===== src/rtl/ws2812b_pkg.sv =====
// Shared WS2812B definitions: word width, receiver states and default
// 50 MHz pulse timings also used by the matching encoder.
package ws2812b_pkg;

  localparam int RGB_W        = 24;

  localparam int T0H          = 20;
  localparam int T0L          = 42;
  localparam int T1H          = 40;
  localparam int T1L          = 22;
  localparam int RESET_CYCLES = 2500;

  typedef enum logic [1:0] {
    IDLE,
    ARMED,
    HIGH,
    LOW
  } rx_state_t;

endpackage


===== src/rtl/ws2812b_din_sync.sv =====
// Brings the asynchronous WS2812B line into sys_clk: two-flop synchronizer
// plus one delay stage for single-cycle edge strobes.
module ws2812b_din_sync (
  input  logic sys_clk,
  input  logic sys_rst,
  input  logic din,
  output logic level,
  output logic rise,
  output logic fall
);

  logic s1;
  logic s2;
  logic s3;

  always_ff @(posedge sys_clk) begin
    if (sys_rst) begin
      s1 <= 1'b0;
      s2 <= 1'b0;
      s3 <= 1'b0;
    end else begin
      s1 <= din;
      s2 <= s1;
      s3 <= s2;
    end
  end

  always_comb begin
    level = s2;
    rise  = s2 & ~s3;
    fall  = ~s2 & s3;
  end

endmodule


===== src/rtl/ws2812b_rx.sv =====
// WS2812B receiver: measures high-pulse widths to recover GRB words, and
// uses the long low reset gap to delimit frames.
module ws2812b_rx
  import ws2812b_pkg::*;
#(
  parameter int NUM_LEDS     = 64,
  parameter int BIT_THRESH   = 30,
  parameter int MIN_HIGH     = 5,
  parameter int MAX_HIGH     = 75,
  parameter int RESET_CYCLES = ws2812b_pkg::RESET_CYCLES
) (
  input  logic                          sys_clk,
  input  logic                          sys_rst,
  input  logic                          din,
  output logic [RGB_W-1:0]              rgb_data,
  output logic                          rgb_valid,
  output logic [$clog2(NUM_LEDS)-1:0]   led_index,
  output logic                          frame_done,
  output logic [$clog2(NUM_LEDS+1)-1:0] frame_len,
  output logic                          bit_err
);

  localparam int IDX_W = $clog2(NUM_LEDS);
  localparam int CNT_W = $clog2(NUM_LEDS + 1);
  localparam int HC_W  = $clog2(MAX_HIGH + 2);
  localparam int LC_W  = $clog2(RESET_CYCLES + 1);
  localparam int BC_W  = $clog2(RGB_W);

  localparam logic [HC_W-1:0]  HC_THR  = HC_W'(BIT_THRESH);
  localparam logic [HC_W-1:0]  HC_MIN  = HC_W'(MIN_HIGH);
  localparam logic [HC_W-1:0]  HC_MAX  = HC_W'(MAX_HIGH);
  localparam logic [HC_W-1:0]  HC_SAT  = HC_W'(MAX_HIGH + 1);
  localparam logic [LC_W-1:0]  LC_END  = LC_W'(RESET_CYCLES);
  localparam logic [CNT_W-1:0] WC_MAX  = CNT_W'(NUM_LEDS);
  localparam logic [BC_W-1:0]  BC_LAST = BC_W'(RGB_W - 1);

  logic level;
  logic rise;
  logic fall;

  ws2812b_din_sync u_sync (
    .sys_clk (sys_clk),
    .sys_rst (sys_rst),
    .din     (din),
    .level   (level),
    .rise    (rise),
    .fall    (fall)
  );

  rx_state_t        state;
  rx_state_t        state_nx;
  logic [HC_W-1:0]  high_cnt;
  logic [LC_W-1:0]  low_cnt;
  logic [BC_W-1:0]  bit_cnt;
  logic [CNT_W-1:0] word_cnt;
  logic [RGB_W-2:0] shreg;

  logic bit_val;
  logic shift_en;
  logic word_done;
  logic err;
  logic frame_end;
  logic abort;

  // high_cnt holds the exact number of high cycles by the time fall strobes
  always_ff @(posedge sys_clk) begin
    if (sys_rst) begin
      high_cnt <= '0;
    end else if (rise) begin
      high_cnt <= HC_W'(1);
    end else if (level && high_cnt != HC_SAT) begin
      high_cnt <= high_cnt + 1'b1;
    end
  end

  always_ff @(posedge sys_clk) begin
    if (sys_rst || level) begin
      low_cnt <= '0;
    end else if (low_cnt != LC_END) begin
      low_cnt <= low_cnt + 1'b1;
    end
  end

  always_ff @(posedge sys_clk) begin
    if (sys_rst) begin
      state <= IDLE;
    end else begin
      state <= state_nx;
    end
  end

  // A rise landing on the gap-detect cycle still starts a bit, so no pulse is lost
  always_comb begin
    state_nx  = state;
    shift_en  = 1'b0;
    word_done = 1'b0;
    err       = 1'b0;
    frame_end = 1'b0;
    abort     = 1'b0;
    bit_val   = (high_cnt >= HC_THR);
    unique case (state)
      IDLE: begin
        if (low_cnt == LC_END) begin
          state_nx = rise ? HIGH : ARMED;
        end
      end
      ARMED: begin
        if (rise) begin
          state_nx = HIGH;
        end
      end
      HIGH: begin
        if (high_cnt > HC_MAX) begin
          err      = 1'b1;
          abort    = 1'b1;
          state_nx = IDLE;
        end else if (fall) begin
          if (high_cnt < HC_MIN) begin
            err      = 1'b1;
            abort    = 1'b1;
            state_nx = IDLE;
          end else begin
            shift_en  = 1'b1;
            word_done = (bit_cnt == BC_LAST);
            state_nx  = LOW;
          end
        end
      end
      LOW: begin
        if (low_cnt == LC_END) begin
          frame_end = 1'b1;
          err       = (bit_cnt != '0);
          state_nx  = rise ? HIGH : ARMED;
        end else if (rise) begin
          state_nx = HIGH;
        end
      end
      default: state_nx = IDLE;
    endcase
  end

  always_ff @(posedge sys_clk) begin
    if (sys_rst) begin
      shreg      <= '0;
      bit_cnt    <= '0;
      word_cnt   <= '0;
      rgb_data   <= '0;
      rgb_valid  <= 1'b0;
      led_index  <= '0;
      frame_done <= 1'b0;
      frame_len  <= '0;
      bit_err    <= 1'b0;
    end else begin
      rgb_valid  <= 1'b0;
      frame_done <= 1'b0;
      bit_err    <= err;
      shreg      <= shreg;
      if (shift_en) begin
        shreg <= {shreg[RGB_W-3:0], bit_val};
        if (word_done) begin
          bit_cnt <= '0;
          if (word_cnt < WC_MAX) begin
            rgb_data  <= {shreg, bit_val};
            rgb_valid <= 1'b1;
            led_index <= word_cnt[IDX_W-1:0];
            word_cnt  <= word_cnt + 1'b1;
          end
        end else begin
          bit_cnt <= bit_cnt + 1'b1;
        end
      end
      if (frame_end) begin
        frame_done <= 1'b1;
        frame_len  <= word_cnt;
        word_cnt   <= '0;
        bit_cnt    <= '0;
      end
      if (abort) begin
        word_cnt <= '0;
        bit_cnt  <= '0;
      end
    end
  end

endmodule


===== config.mk =====
export PLATFORM = ihp-sg13g2
export DESIGN_NAME = ws2812b_rx
export DESIGN_NICKNAME = d
export VERILOG_FILES = /design/src/rtl/ws2812b_pkg.sv /design/src/rtl/ws2812b_din_sync.sv /design/src/rtl/ws2812b_rx.sv
export SDC_FILE = /design/constraint.sdc
export NUM_CORES = 1
export LEC_CHECK = 0
export BUFFER_PORTS_ARGS = -buffer_cell sg13g2_buf_2
export CORE_ASPECT_RATIO = 0.5
export CORE_MARGIN = 18
export CORE_UTILIZATION = 53
export DETAILED_ROUTE_END_ITERATION = 16
export GPL_TIMING_DRIVEN = 0
export HOLD_SLACK_MARGIN = 0.02
export PLACE_DENSITY_LB_ADDON = 0.1
export SETUP_SLACK_MARGIN = 0.3
export SLEW_MARGIN = 10
export SYNTH_ARGS = -nofsm -noshare
export SYNTH_HDL_FRONTEND = slang
export SYNTH_SLANG_ARGS = --single-unit

===== constraint.sdc =====
create_clock -name sys_clk -period 1.2 [get_ports sys_clk]
set_input_delay 0.24 -clock sys_clk [delete_from_list [all_inputs] [get_ports sys_clk]]
set_output_delay 0.24 -clock sys_clk [all_outputs]
set_load 0.005 [all_outputs]

==> run summary, run 1 <==
Status
- failing checks: max-fanout violations, negative setup slack
- outcome: finished with violations

Critical path
- depth of the most critical reg-to-reg path: 10
- end of the worst register-to-register path: word_cnt[3]
- maximum fanout along the worst path: 8
- kind of critical path: flop to flop
- most frequent cell on the critical path: buf_1
- register-to-register setup slack: -0.17 ns
- kind of start point of the critical path: flop
- slowest cell on the critical path: dfrbpq_2
- worst setup path startpoint: high_cnt[4]
- largest stage delay on the critical path: 0.21 ns
- critical path data required time: 1.37 ns
- arrival time worst endpoint: 1.55 ns
- element type at the critical path end: flop
- cells along the critical path: buf_2, nor4_2, buf_1, buf_1, nand4_1, o21ai_1, or3_1, buf_8, buf_16, a21oi_2
- Reg-to-Reg Start: high_cnt[4]
- critical path capture point: word_cnt[3]

Timing
- unrepaired setup endpoints after global routing: true
- worst clock skew: 0.00510 ns
- relative max-transition margin: 88.2%
- Tmin final: 1.37 ns
- maximum achievable frequency: 728 MHz
- count of final setup violators: 67
- number of failing hold endpoints at the final stage: 0
- Fin Hold WS: 0.0955 ns
- number of max-fanout violations in the final report: 1
- smallest setup slack after layout: -0.173 ns
- fin crit share: 114%
- max-slew violation count: 0
- pin slew with the least headroom to its limit: 0.296 ns
- Sum Neg Setup Slack: -6.29 ns

Final layout
- share of post-route cells with drive strength above 1: 46.4%
- Final #Nets: 752
- post-layout util: 85.2%
- area used by sequential logic in the layout: 0.00489 mm²
- relative area change from synthesis to final layout: 56.4%
- footprint of the multi-input gates: 0.00388 mm²
- n_diodes: 0
- fill cell total of the finished layout: 464

Synth
- total number of yosys warnings: 1
- top_reg_cell synth: dfrbpq_1
- most repeated cell in the gate-level netlist after synthesis: nand2_1
- number of instances in the synthesized netlist: 475
- most common library cells after synthesis: nand2_1, dfrbpq_1, a21oi_1
- fraction of post-synthesis cell area in the top cell type by area: 57.5%
- Yosys reg bits: 99
- dominant cells by area after synthesis: dfrbpq_1, nand2_1, a21oi_1
- combined area of all synthesized cells: 0.00844 mm²
- sequential-to-total area share from yosys stat: 57.5%
- cell type contributing the most total cell area after synthesis: dfrbpq_1
- Synth Area per Inst: 17.8 µm²
- count of different cell masters after synthesis: 32

Global route
- via count of the first global-routing pass: 4072
- wire length of the first global-routing pass: 27800 µm
- antenna violations before repair: 0
- all-layer global routing usage: 9.06%
- grt ovf: 0
- maximum number of pins on one net before global-route repair: 17

Routing
- average wire per cell in the routed design: 25.5 µm
- drt pass-1 iters: 4
- count of antenna-violating nets left after detailed routing: 0
- DRC violations left: 0
- routed vias: 4239
- number of DRC markers after the initial detailed-route iteration: 375
- routed wire length: 19400 µm
- per-cell via count in the routed design: 5.58

Placed design
- placed wire-length estimate: 10600 µm
- # port buffers: 41
- weighted congestion at the end of routability-driven global placement: 0.468

CTS
- Skew-Pair Late Insertion Delay: 0.30 ns
- CTS tree: built
- CTS Sinks: 99
- number of buffers inserted during clock tree synthesis: 17
- buffer type at the clock tree root: buf_8
- number of H-tree levels: 4
- clock transition time at the flip-flop clock pins of the worst setup and hold paths: 0.03 ns
- Max Buffers Root-to-Sink: 2

Pwr
- power density over the cells: 586 mW/mm²
- static leakage power: 284 nW
- largest vdd supply drop: 0.00512 V

Floorplan
- initial core utilization: 54.5%
- total number of placement rows: 23
- number of top-level pins: 43
- core region area: 0.0155 mm²
- Die Wd: 214 µm
- total die area: 0.0268 mm²
- die height: 125 µm
- total number of tap cells: 0

Flow run
- max_cap viols: 0

Hold path
- path type of the worst min-delay path: primary input to flop

==> per-stage QoR <==
step | total power, W | cell area, µm² | setup WS, ns | std cells
detailed placement | 0.00465 | 10100 | -0.571 | 637
CTS | 0.00772 | 12500 | -0.0369 | 725
floorplan | 0.00462 | 9610 | 0.122 | 573
global placement | 0.00464 | 9980 | -0.113 | 614
finish | 0.00773 | 13200 | -0.173 | 760
global route | 0.00791 | 13200 | -0.256 | 760
==> worst max-delay path, delay by kind of cell, from the launching register on <==
family / cells / cell delay, ns
buffers and inverters: 5 / 0.47
and+or+nand+nor: 3 / 0.44
DFF: 1 / 0.21
AOI/OAI and AO/OA: 2 / 0.13
==> area by class of cell <==
class	instances	share of cell area [%]
Sequential cell	99	37.1
Multi-Input combinational cell	337	29.4
Timing Repair Buffer	157	16.2
Clock buffer	17	5.68
Tie cell	99	5.45
Buffer	27	5.12
Clock inverter	13	0.537
Inverter	11	0.468
==> cells by family after synthesis <==
kind of cell | after synthesis | synth area share, %
AOI/OAI and AO/OA | 83 | 10.5
xor gates and xnor gates | 22 | 3.79
buffers and inverters | 38 | 4.00
DFF | 99 | 57.5
muxes | 1 | 0.215
other | 1 | 0.0860
and+or+nand+nor | 231 | 24.0
==> routing by layer <==
layer	wire [µm]	GRT usage, %	share of wire [%]	vias up
Metal1	-	-	-	2115
Metal2	11200	25.1	57	1983
Metal3	7210	12.6	37	139
Metal4	1020	0	5.2	2
Metal5	18	0	0.093	-
==> repair_timing <==
action                     in CTS  in global routing
pin swaps                      79                 44
hold buffers                    0                  0
setup buffers                  58                 35
setup endpoints to repair      93                 95
resized for setup             161                 66
==> flip-flops by register name, indices dropped and copies added, names as in the netlist <==
name,count
rgb_data,24
shreg,23
word_cnt,7
low_cnt,12
u_sync.s3,1
u_sync.s1,1
u_sync.level,1
frame_done,1
high_cnt,7
led_index,6
bit_err,1
frame_len,7
rgb_valid,1
state,2
bit_cnt,5
==> worst min-delay path by stage <==
stage | from | end | slack [ns] | cells after the start
after floorplan | u_sync.s1 | u_sync.level | 0.25 | 1
after global placement | u_sync.s1 | u_sync.level | 0.25 | 1
after detailed placement | u_sync.s1 | u_sync.level | 0.25 | 1
after CTS | din | u_sync.s1 | 0.08 | 2
after global routing | din | u_sync.s1 | 0.06 | 2
final | din | u_sync.s1 | 0.1 | 2
==> layout by cell type, fill, tap and decap left out, types with 10 or more instances in the layout <==
cell	instances
buf_16	40
nand2b_1	12
nand2_1	12
dfrbpq_2	23
buf_8	27
nand3_1	10
o21ai_1	14
dfrbpq_1	76
xnor2_1	12
tiehi	99
nor2_2	15
xor2_1	10
buf_2	57
nor2_1	22
buf_1	72
inv_1	23
a21oi_2	62
nand2_2	109
==> power by group <==
group | internal [W] | switching, W
registers | 0.00449 | 0.00000773
logic | 0.0000471 | 0.000114
clock network | 0.00203 | 0.00105
Note: power is estimated with default switching activity, not from simulation.
==> inputs of run 2 (changes only) <==
MAX_ROUTING_LAYER = Metal4   (was default)
==> run 2 against run 1 <==
The run still ends with max-fanout violations, negative setup slack unresolved. Routed wire length decreased by 2.3%. Combinational power about the same. Core utilization shrank 0.27 points. Fmax grew 0.87%. Largest power group unchanged. Clock skew decreased by 0.0015 ns. Flip-flop and latch count did not move. Via count hardly changed. Worst setup slack gained 0.012 ns.
==> run summary, run 2 (synthesis results as in run 1) <==
Floorplan
- number of top-level pins: 43
- initial core utilization: 54.5%
- total die area: 0.0268 mm²
- total number of tap cells: 0
- total number of placement rows: 23
- Die Wd: 214 µm
- core region area: 0.0155 mm²
- die height: 125 µm

Final layout
- Largest register FFs: 24
- n_diodes: 0
- fill cell total of the finished layout: 472
- share of post-route cells with drive strength above 1: 46.1%
- Final #Nets: 751
- register ranked first by flip-flop count: rgb_data
- most frequent cells in the layout: nand2_2, tiehi, dfrbpq_1
- most common cell after layout, fill and taps aside: nand2_2
- largest registers ranked by flip-flop count: rgb_data (24), shreg (23), low_cnt (12)
- relative area change from synthesis to final layout: 55.9%

Routing
- average wire per cell in the routed design: 25.0 µm
- per-cell via count in the routed design: 5.59
- number of DRC markers after the initial detailed-route iteration: 351
- drt pass-1 iters: 4
- amount of wire on Metal3 after detailed routing: 7150 µm
- routed wire length: 19000 µm
- routed wire length on Metal4: 808 µm
- DRC violations left: 0
- routed vias: 4241
- count of antenna-violating nets left after detailed routing: 0
- post-route Metal2 wirelength: 11000 µm

Timing
- worst clock skew: 0.00361 ns
- maximum achievable frequency: 734 MHz
- smallest setup slack after layout: -0.162 ns
- pin slew with the least headroom to its limit: 0.294 ns
- relative max-transition margin: 88.3%
- unrepaired setup endpoints after global routing: true
- fin crit share: 113%
- max-slew violation count: 0
- Sum Neg Setup Slack: -7.22 ns
- Tmin final: 1.36 ns
- number of failing hold endpoints at the final stage: 0
- number of max-fanout violations in the final report: 1
- count of final setup violators: 66

Critical path
- kind of start point of the critical path: flop
- element type at the critical path end: flop
- Buffers & Inverters on Critical Path: 5
- critical path data required time: 1.36 ns
- most frequent cell on the critical path: buf_16
- cells along the critical path: buf_2, nor4_2, nand2_2, nand4_1, buf_4, buf_16, buf_16, buf_16, nand2_2, a21oi_2
- maximum fanout along the worst path: 8
- largest stage delay on the critical path: 0.21 ns
- cell type group with the largest total delay on the critical path: simple AND/OR/NAND/NOR gates
- kind of critical path: flop to flop
- slowest cell on the critical path: dfrbpq_2
- arrival time worst endpoint: 1.53 ns

Placed design
- placed wire-length estimate: 10600 µm
- weighted congestion at the end of routability-driven global placement: 0.576
- # port buffers: 41

Global route
- maximum number of pins on one net before global-route repair: 17
- antenna violations before repair: 0
- all-layer global routing usage: 12.6%
- wire length of the first global-routing pass: 27900 µm
- grt ovf: 0
- via count of the first global-routing pass: 4094

Pwr
- power density over the cells: 587 mW/mm²
- largest vdd supply drop: 0.00450 V
- PnR Total Power: 0.00771 W
- static leakage power: 285 nW

CTS
- number of buffers inserted during clock tree synthesis: 17
- CTS tree: built
- buffer type at the clock tree root: buf_8
- number of buffers inserted by hold repair at cts: 0
- Skew-Pair Late Insertion Delay: 0.30 ns
- CTS Sinks: 99
- clock transition time at the flip-flop clock pins of the worst setup and hold paths: 0.03 ns
- number of H-tree levels: 4
- Max Buffers Root-to-Sink: 2

Flow run
- max_cap viols: 0

Status
- outcome: finished with violations
- failing checks: max-fanout violations, negative setup slack

Hold path
- path type of the worst min-delay path: primary input to flop

-- run 2: cell count changes in the layout (fill, tap and decap cells not counted) --
cell      change
dfrbpq_1      +1
buf_1         +1
dfrbpq_2      -1
buf_8         -2
-- run 2: metrics by stage --
stage	util, %	std cells	area [µm²]	hold slack [ns]	setup slack (ns)
3_5_place_dp	65.5	637	10100	0.252	-0.571
2_1_floorplan	-	573	9610	0.246	0.122
4_1_cts	80.8	725	12500	0.0783	-0.0369
6_report	84.9	759	13100	0.0971	-0.162
5_1_grt	84.9	759	13100	0.0742	-0.229
3_3_place_gp	64.5	614	9980	0.247	-0.113
-- run 2: layout make-up --
class / count / area [µm²] / area share (%)
clock buffer: 17 / 749 / 5.70
timing repair buffer: 156 / 2100 / 16.0
buffer: 27 / 675 / 5.13
clock inverter: 13 / 70.8 / 0.538
multi-input combinational: 337 / 3880 / 29.5
sequential: 99 / 4890 / 37.2
tie: 99 / 719 / 5.47
inverter: 11 / 61.7 / 0.469
-- run 2: what timing repair did --
item / in CTS / in global routing
setup buffers: 58 / 34
endpoints found under the setup margin: 93 / 94
hold endpoints to repair: 0 / 0
gates cloned: 0 / 0
gates resized for setup: 161 / 63
pin swaps: 79 / 45
-- run 2: final timing paths --
path | start | end | slack, ns | cells past startpoint
setup reg to reg | high_cnt[4] | rgb_data[4] | -0.16 | 10
hold / removal | din | u_sync.s1 | 0.1 | 2
setup / recovery | high_cnt[4] | rgb_data[4] | -0.16 | 10
hold reg to reg | u_sync.s1 | u_sync.level | 0.26 | 1
-- run 2: per-layer routing --
metal,part of all wire (%),GRT usage (%)
Metal4,4.3,0
Metal3,38,12.5
Metal2,58,25.2
Metal5,0,-
-- run 2: where the power goes --
group,internal [W],total [W],switching (W)
logic,0.0000471,0.000159,0.000112
clock network,0.00203,0.00306,0.00103
registers,0.00449,0.00449,0.00000799
total,0.00656,0.00771,0.00115
==> inputs of run 3 (changes only) <==
SYNTH_HIERARCHICAL = 1   (was default)
TNS_END_PERCENT = 50   (was default)
==> run 3 against run 2 <==
The flow still finishes with violations (max-fanout violations, negative setup slack). First-iteration DRC count decreased by 48%. Combinational power decreased by 15%. Clock-buffer cell count increased by 2. Clock power about the same. Routed wire length decreased by 21%. Sequential power about the same. Global-route usage decreased by 1.9 points.
==> run summary, run 3 <==
Synth
- number of instances in the synthesized netlist: 471
- cell type contributing the most total cell area after synthesis: dfrbpq_1
- top_reg_cell synth: dfrbpq_1
- most common library cells after synthesis: nand2_1, dfrbpq_1, a21oi_1
- Synth Area per Inst: 17.7 µm²
- most repeated cell in the gate-level netlist after synthesis: nand2_1
- count of different cell masters after synthesis: 34
- Yosys reg bits: 99
- fraction of post-synthesis cell area in the top cell type by area: 58.3%
- sequential-to-total area share from yosys stat: 58.3%
- dominant cells by area after synthesis: dfrbpq_1, nand2_1, a21oi_1
- combined area of all synthesized cells: 0.00832 mm²
- total number of yosys warnings: 4

Timing
- fin crit share: 109%
- smallest setup slack after layout: -0.105 ns
- unrepaired setup endpoints after global routing: true
- worst clock skew: 0.00734 ns
- pin slew with the least headroom to its limit: 0.247 ns
- Tmin final: 1.30 ns
- maximum achievable frequency: 766 MHz
- count of final setup violators: 60
- Fin Hold WS: 0.0794 ns
- relative max-transition margin: 90.1%
- Sum Neg Setup Slack: -3.84 ns
- number of failing hold endpoints at the final stage: 0
- number of max-fanout violations in the final report: 1
- max-slew violation count: 0

Floorplan
- die height: 125 µm
- Die Wd: 213 µm
- core region area: 0.0154 mm²
- initial core utilization: 54.2%
- total number of placement rows: 23
- total die area: 0.0266 mm²
- total number of tap cells: 0
- number of top-level pins: 43

Hold path
- path type of the worst min-delay path: primary input to flop

Pwr
- internal power: 0.00658 W
- static leakage power: 323 nW
- Sw Ratio: 14.6%
- PnR Total Power: 0.00770 W
- power density over the cells: 662 mW/mm²
- largest vdd supply drop: 0.00835 V
- Sequential Power Share: 58.4%
- clock network fraction of design power: 39.9%
- Combinational Power Share: 1.8%
- switching power of the nets: 0.00113 W

CTS
- buffer type at the clock tree root: buf_8
- number of buffers inserted by hold repair at cts: 0
- number of H-tree levels: 4
- CTS Sinks: 99
- CTS tree: built
- number of buffers inserted during clock tree synthesis: 17
- Skew-Pair Late Insertion Delay: 0.30 ns
- clock transition time at the flip-flop clock pins of the worst setup and hold paths: 0.03 ns
- Max Buffers Root-to-Sink: 2

Critical path
- kind of start point of the critical path: flop
- element type at the critical path end: flop
- arrival time worst endpoint: 1.48 ns
- maximum fanout along the worst path: 4
- critical path data required time: 1.37 ns
- kind of critical path: flop to flop

Final layout
- register ranked first by flip-flop count: rgb_data
- n_diodes: 0
- most common cell after layout, fill and taps aside: tiehi
- post-layout util: 75.8%
- largest registers ranked by flip-flop count: rgb_data (24), shreg (23), low_cnt (12)
- relative area change from synthesis to final layout: 39.9%
- number of standard cells in the final layout excluding fillers: 710
- most frequent cells in the layout: tiehi, dfrbpq_1, nand2_1
- Largest register FFs: 24
- share of post-route cells with drive strength above 1: 29.2%
- Final #Nets: 700

Placed design
- Placed Cells: 632
- # port buffers: 42
- placed wire-length estimate: 10100 µm
- weighted congestion at the end of routability-driven global placement: 0.558

Routing
- average wire per cell in the routed design: 21.1 µm
- count of antenna-violating nets left after detailed routing: 0
- per-cell via count in the routed design: 5.23
- routed wire length: 15000 µm
- number of DRC markers after the initial detailed-route iteration: 182
- drt pass-1 iters: 4
- DRC violations left: 0
- routed vias: 3711

Flow run
- max_cap viols: 0

Global route
- wire length of the first global-routing pass: 24000 µm
- grt ovf: 0
- via count of the first global-routing pass: 3888
- maximum number of pins on one net before global-route repair: 17
- antenna violations before repair: 0
- all-layer global routing usage: 10.7%

Status
- outcome: finished with violations
- failing checks: max-fanout violations, negative setup slack

## run 3: cell count changes after synthesis, sizes merged, moves of 4 or more
cell | previous run | this run
a21oi | 66 | 60
inv | 11 | 16
nand2b | 15 | 4
nor3 | 4 | 12
nor4 | 8 | 3
or4 | 0 | 4
xor2 | 10 | 14
## run 3: final cells by class
type	instances	area [µm²]
tie	99	719
sequential	99	4870
clock inverter	13	70.8
multi-input combinational	329	3330
timing repair buffer	110	1340
clock buffer	19	764
buffer	25	450
inverter	16	88.9
fill	631	3720
## run 3: kinds of logic (layout without fill, tap and decap cells)
family                    after synthesis  after routing  share of synthesized area (%)
buffers and inverters                  41            183                           5.34
and+or+nand+nor                       222            222                           22.7
other                                   2             99                          0.174
AOI/OAI and AO/OA                      83             83                           9.35
DFF                                    99             99                           58.3
xor gates and xnor gates               24             24                           4.19
## run 3: path summary, 6_finish.rpt
kind,from,slack [ns],cells after the start,end
worst max-delay path,u_sync/level,-0.10,10,rgb_data[12]
worst min-delay path,sys_rst,0.08,2,u_sync/s3
worst max register to register,u_sync/level,-0.10,10,rgb_data[12]
worst min register to register,u_sync/s1,0.26,1,u_sync/level
## run 3: routing by layer
metal / wire (µm) / part of all wire, % / global-route usage (%)
Metal2: 8600 / 57 / 20.0
Metal3: 6160 / 41 / 11.8
Metal4: 237 / 1.6 / 0
Metal5: 0 / 0 / -
## run 3: power groups by stage
stage | logic [W] | registers [W] | clock network (W)
floorplan | 0.0000783 | 0.00453 | 0
global placement | 0.0000970 | 0.00454 | 0
detailed placement | 0.000107 | 0.00453 | 0
CTS | 0.000122 | 0.00449 | 0.00312
global route | 0.000153 | 0.00450 | 0.00325
finish | 0.000135 | 0.00450 | 0.00307
## run 3: repair_timing
item	4_1_cts	5_1_grt
gates cloned	0	0
pin swaps	26	22
gates resized for setup	95	43
endpoints found under the setup margin	95	95
setup buffers	36	10
endpoints found under the hold margin	0	0
## run 3: worst max-delay path: stages (launching register included)
cell and delay, ns:
dfrbpq_2 0.19, buf_8 0.07, nor2b_2 0.06, nand3b_1 0.15, nor3_2 0.14, and4_1 0.19
buf_8 0.11, buf_16 0.08, buf_1 0.08, nand2_2 0.06, a21oi_2 0.07
## run 3: metrics by stage
step / setup slack [ns] / cell area (µm²)
6_report: -0.105 / 11600
5_1_grt: -0.208 / 11600
4_1_cts: -0.0861 / 11300
3_5_place_dp: -0.575 / 9660
3_3_place_gp: -0.202 / 9500
2_1_floorplan: -0.0175 / 9120
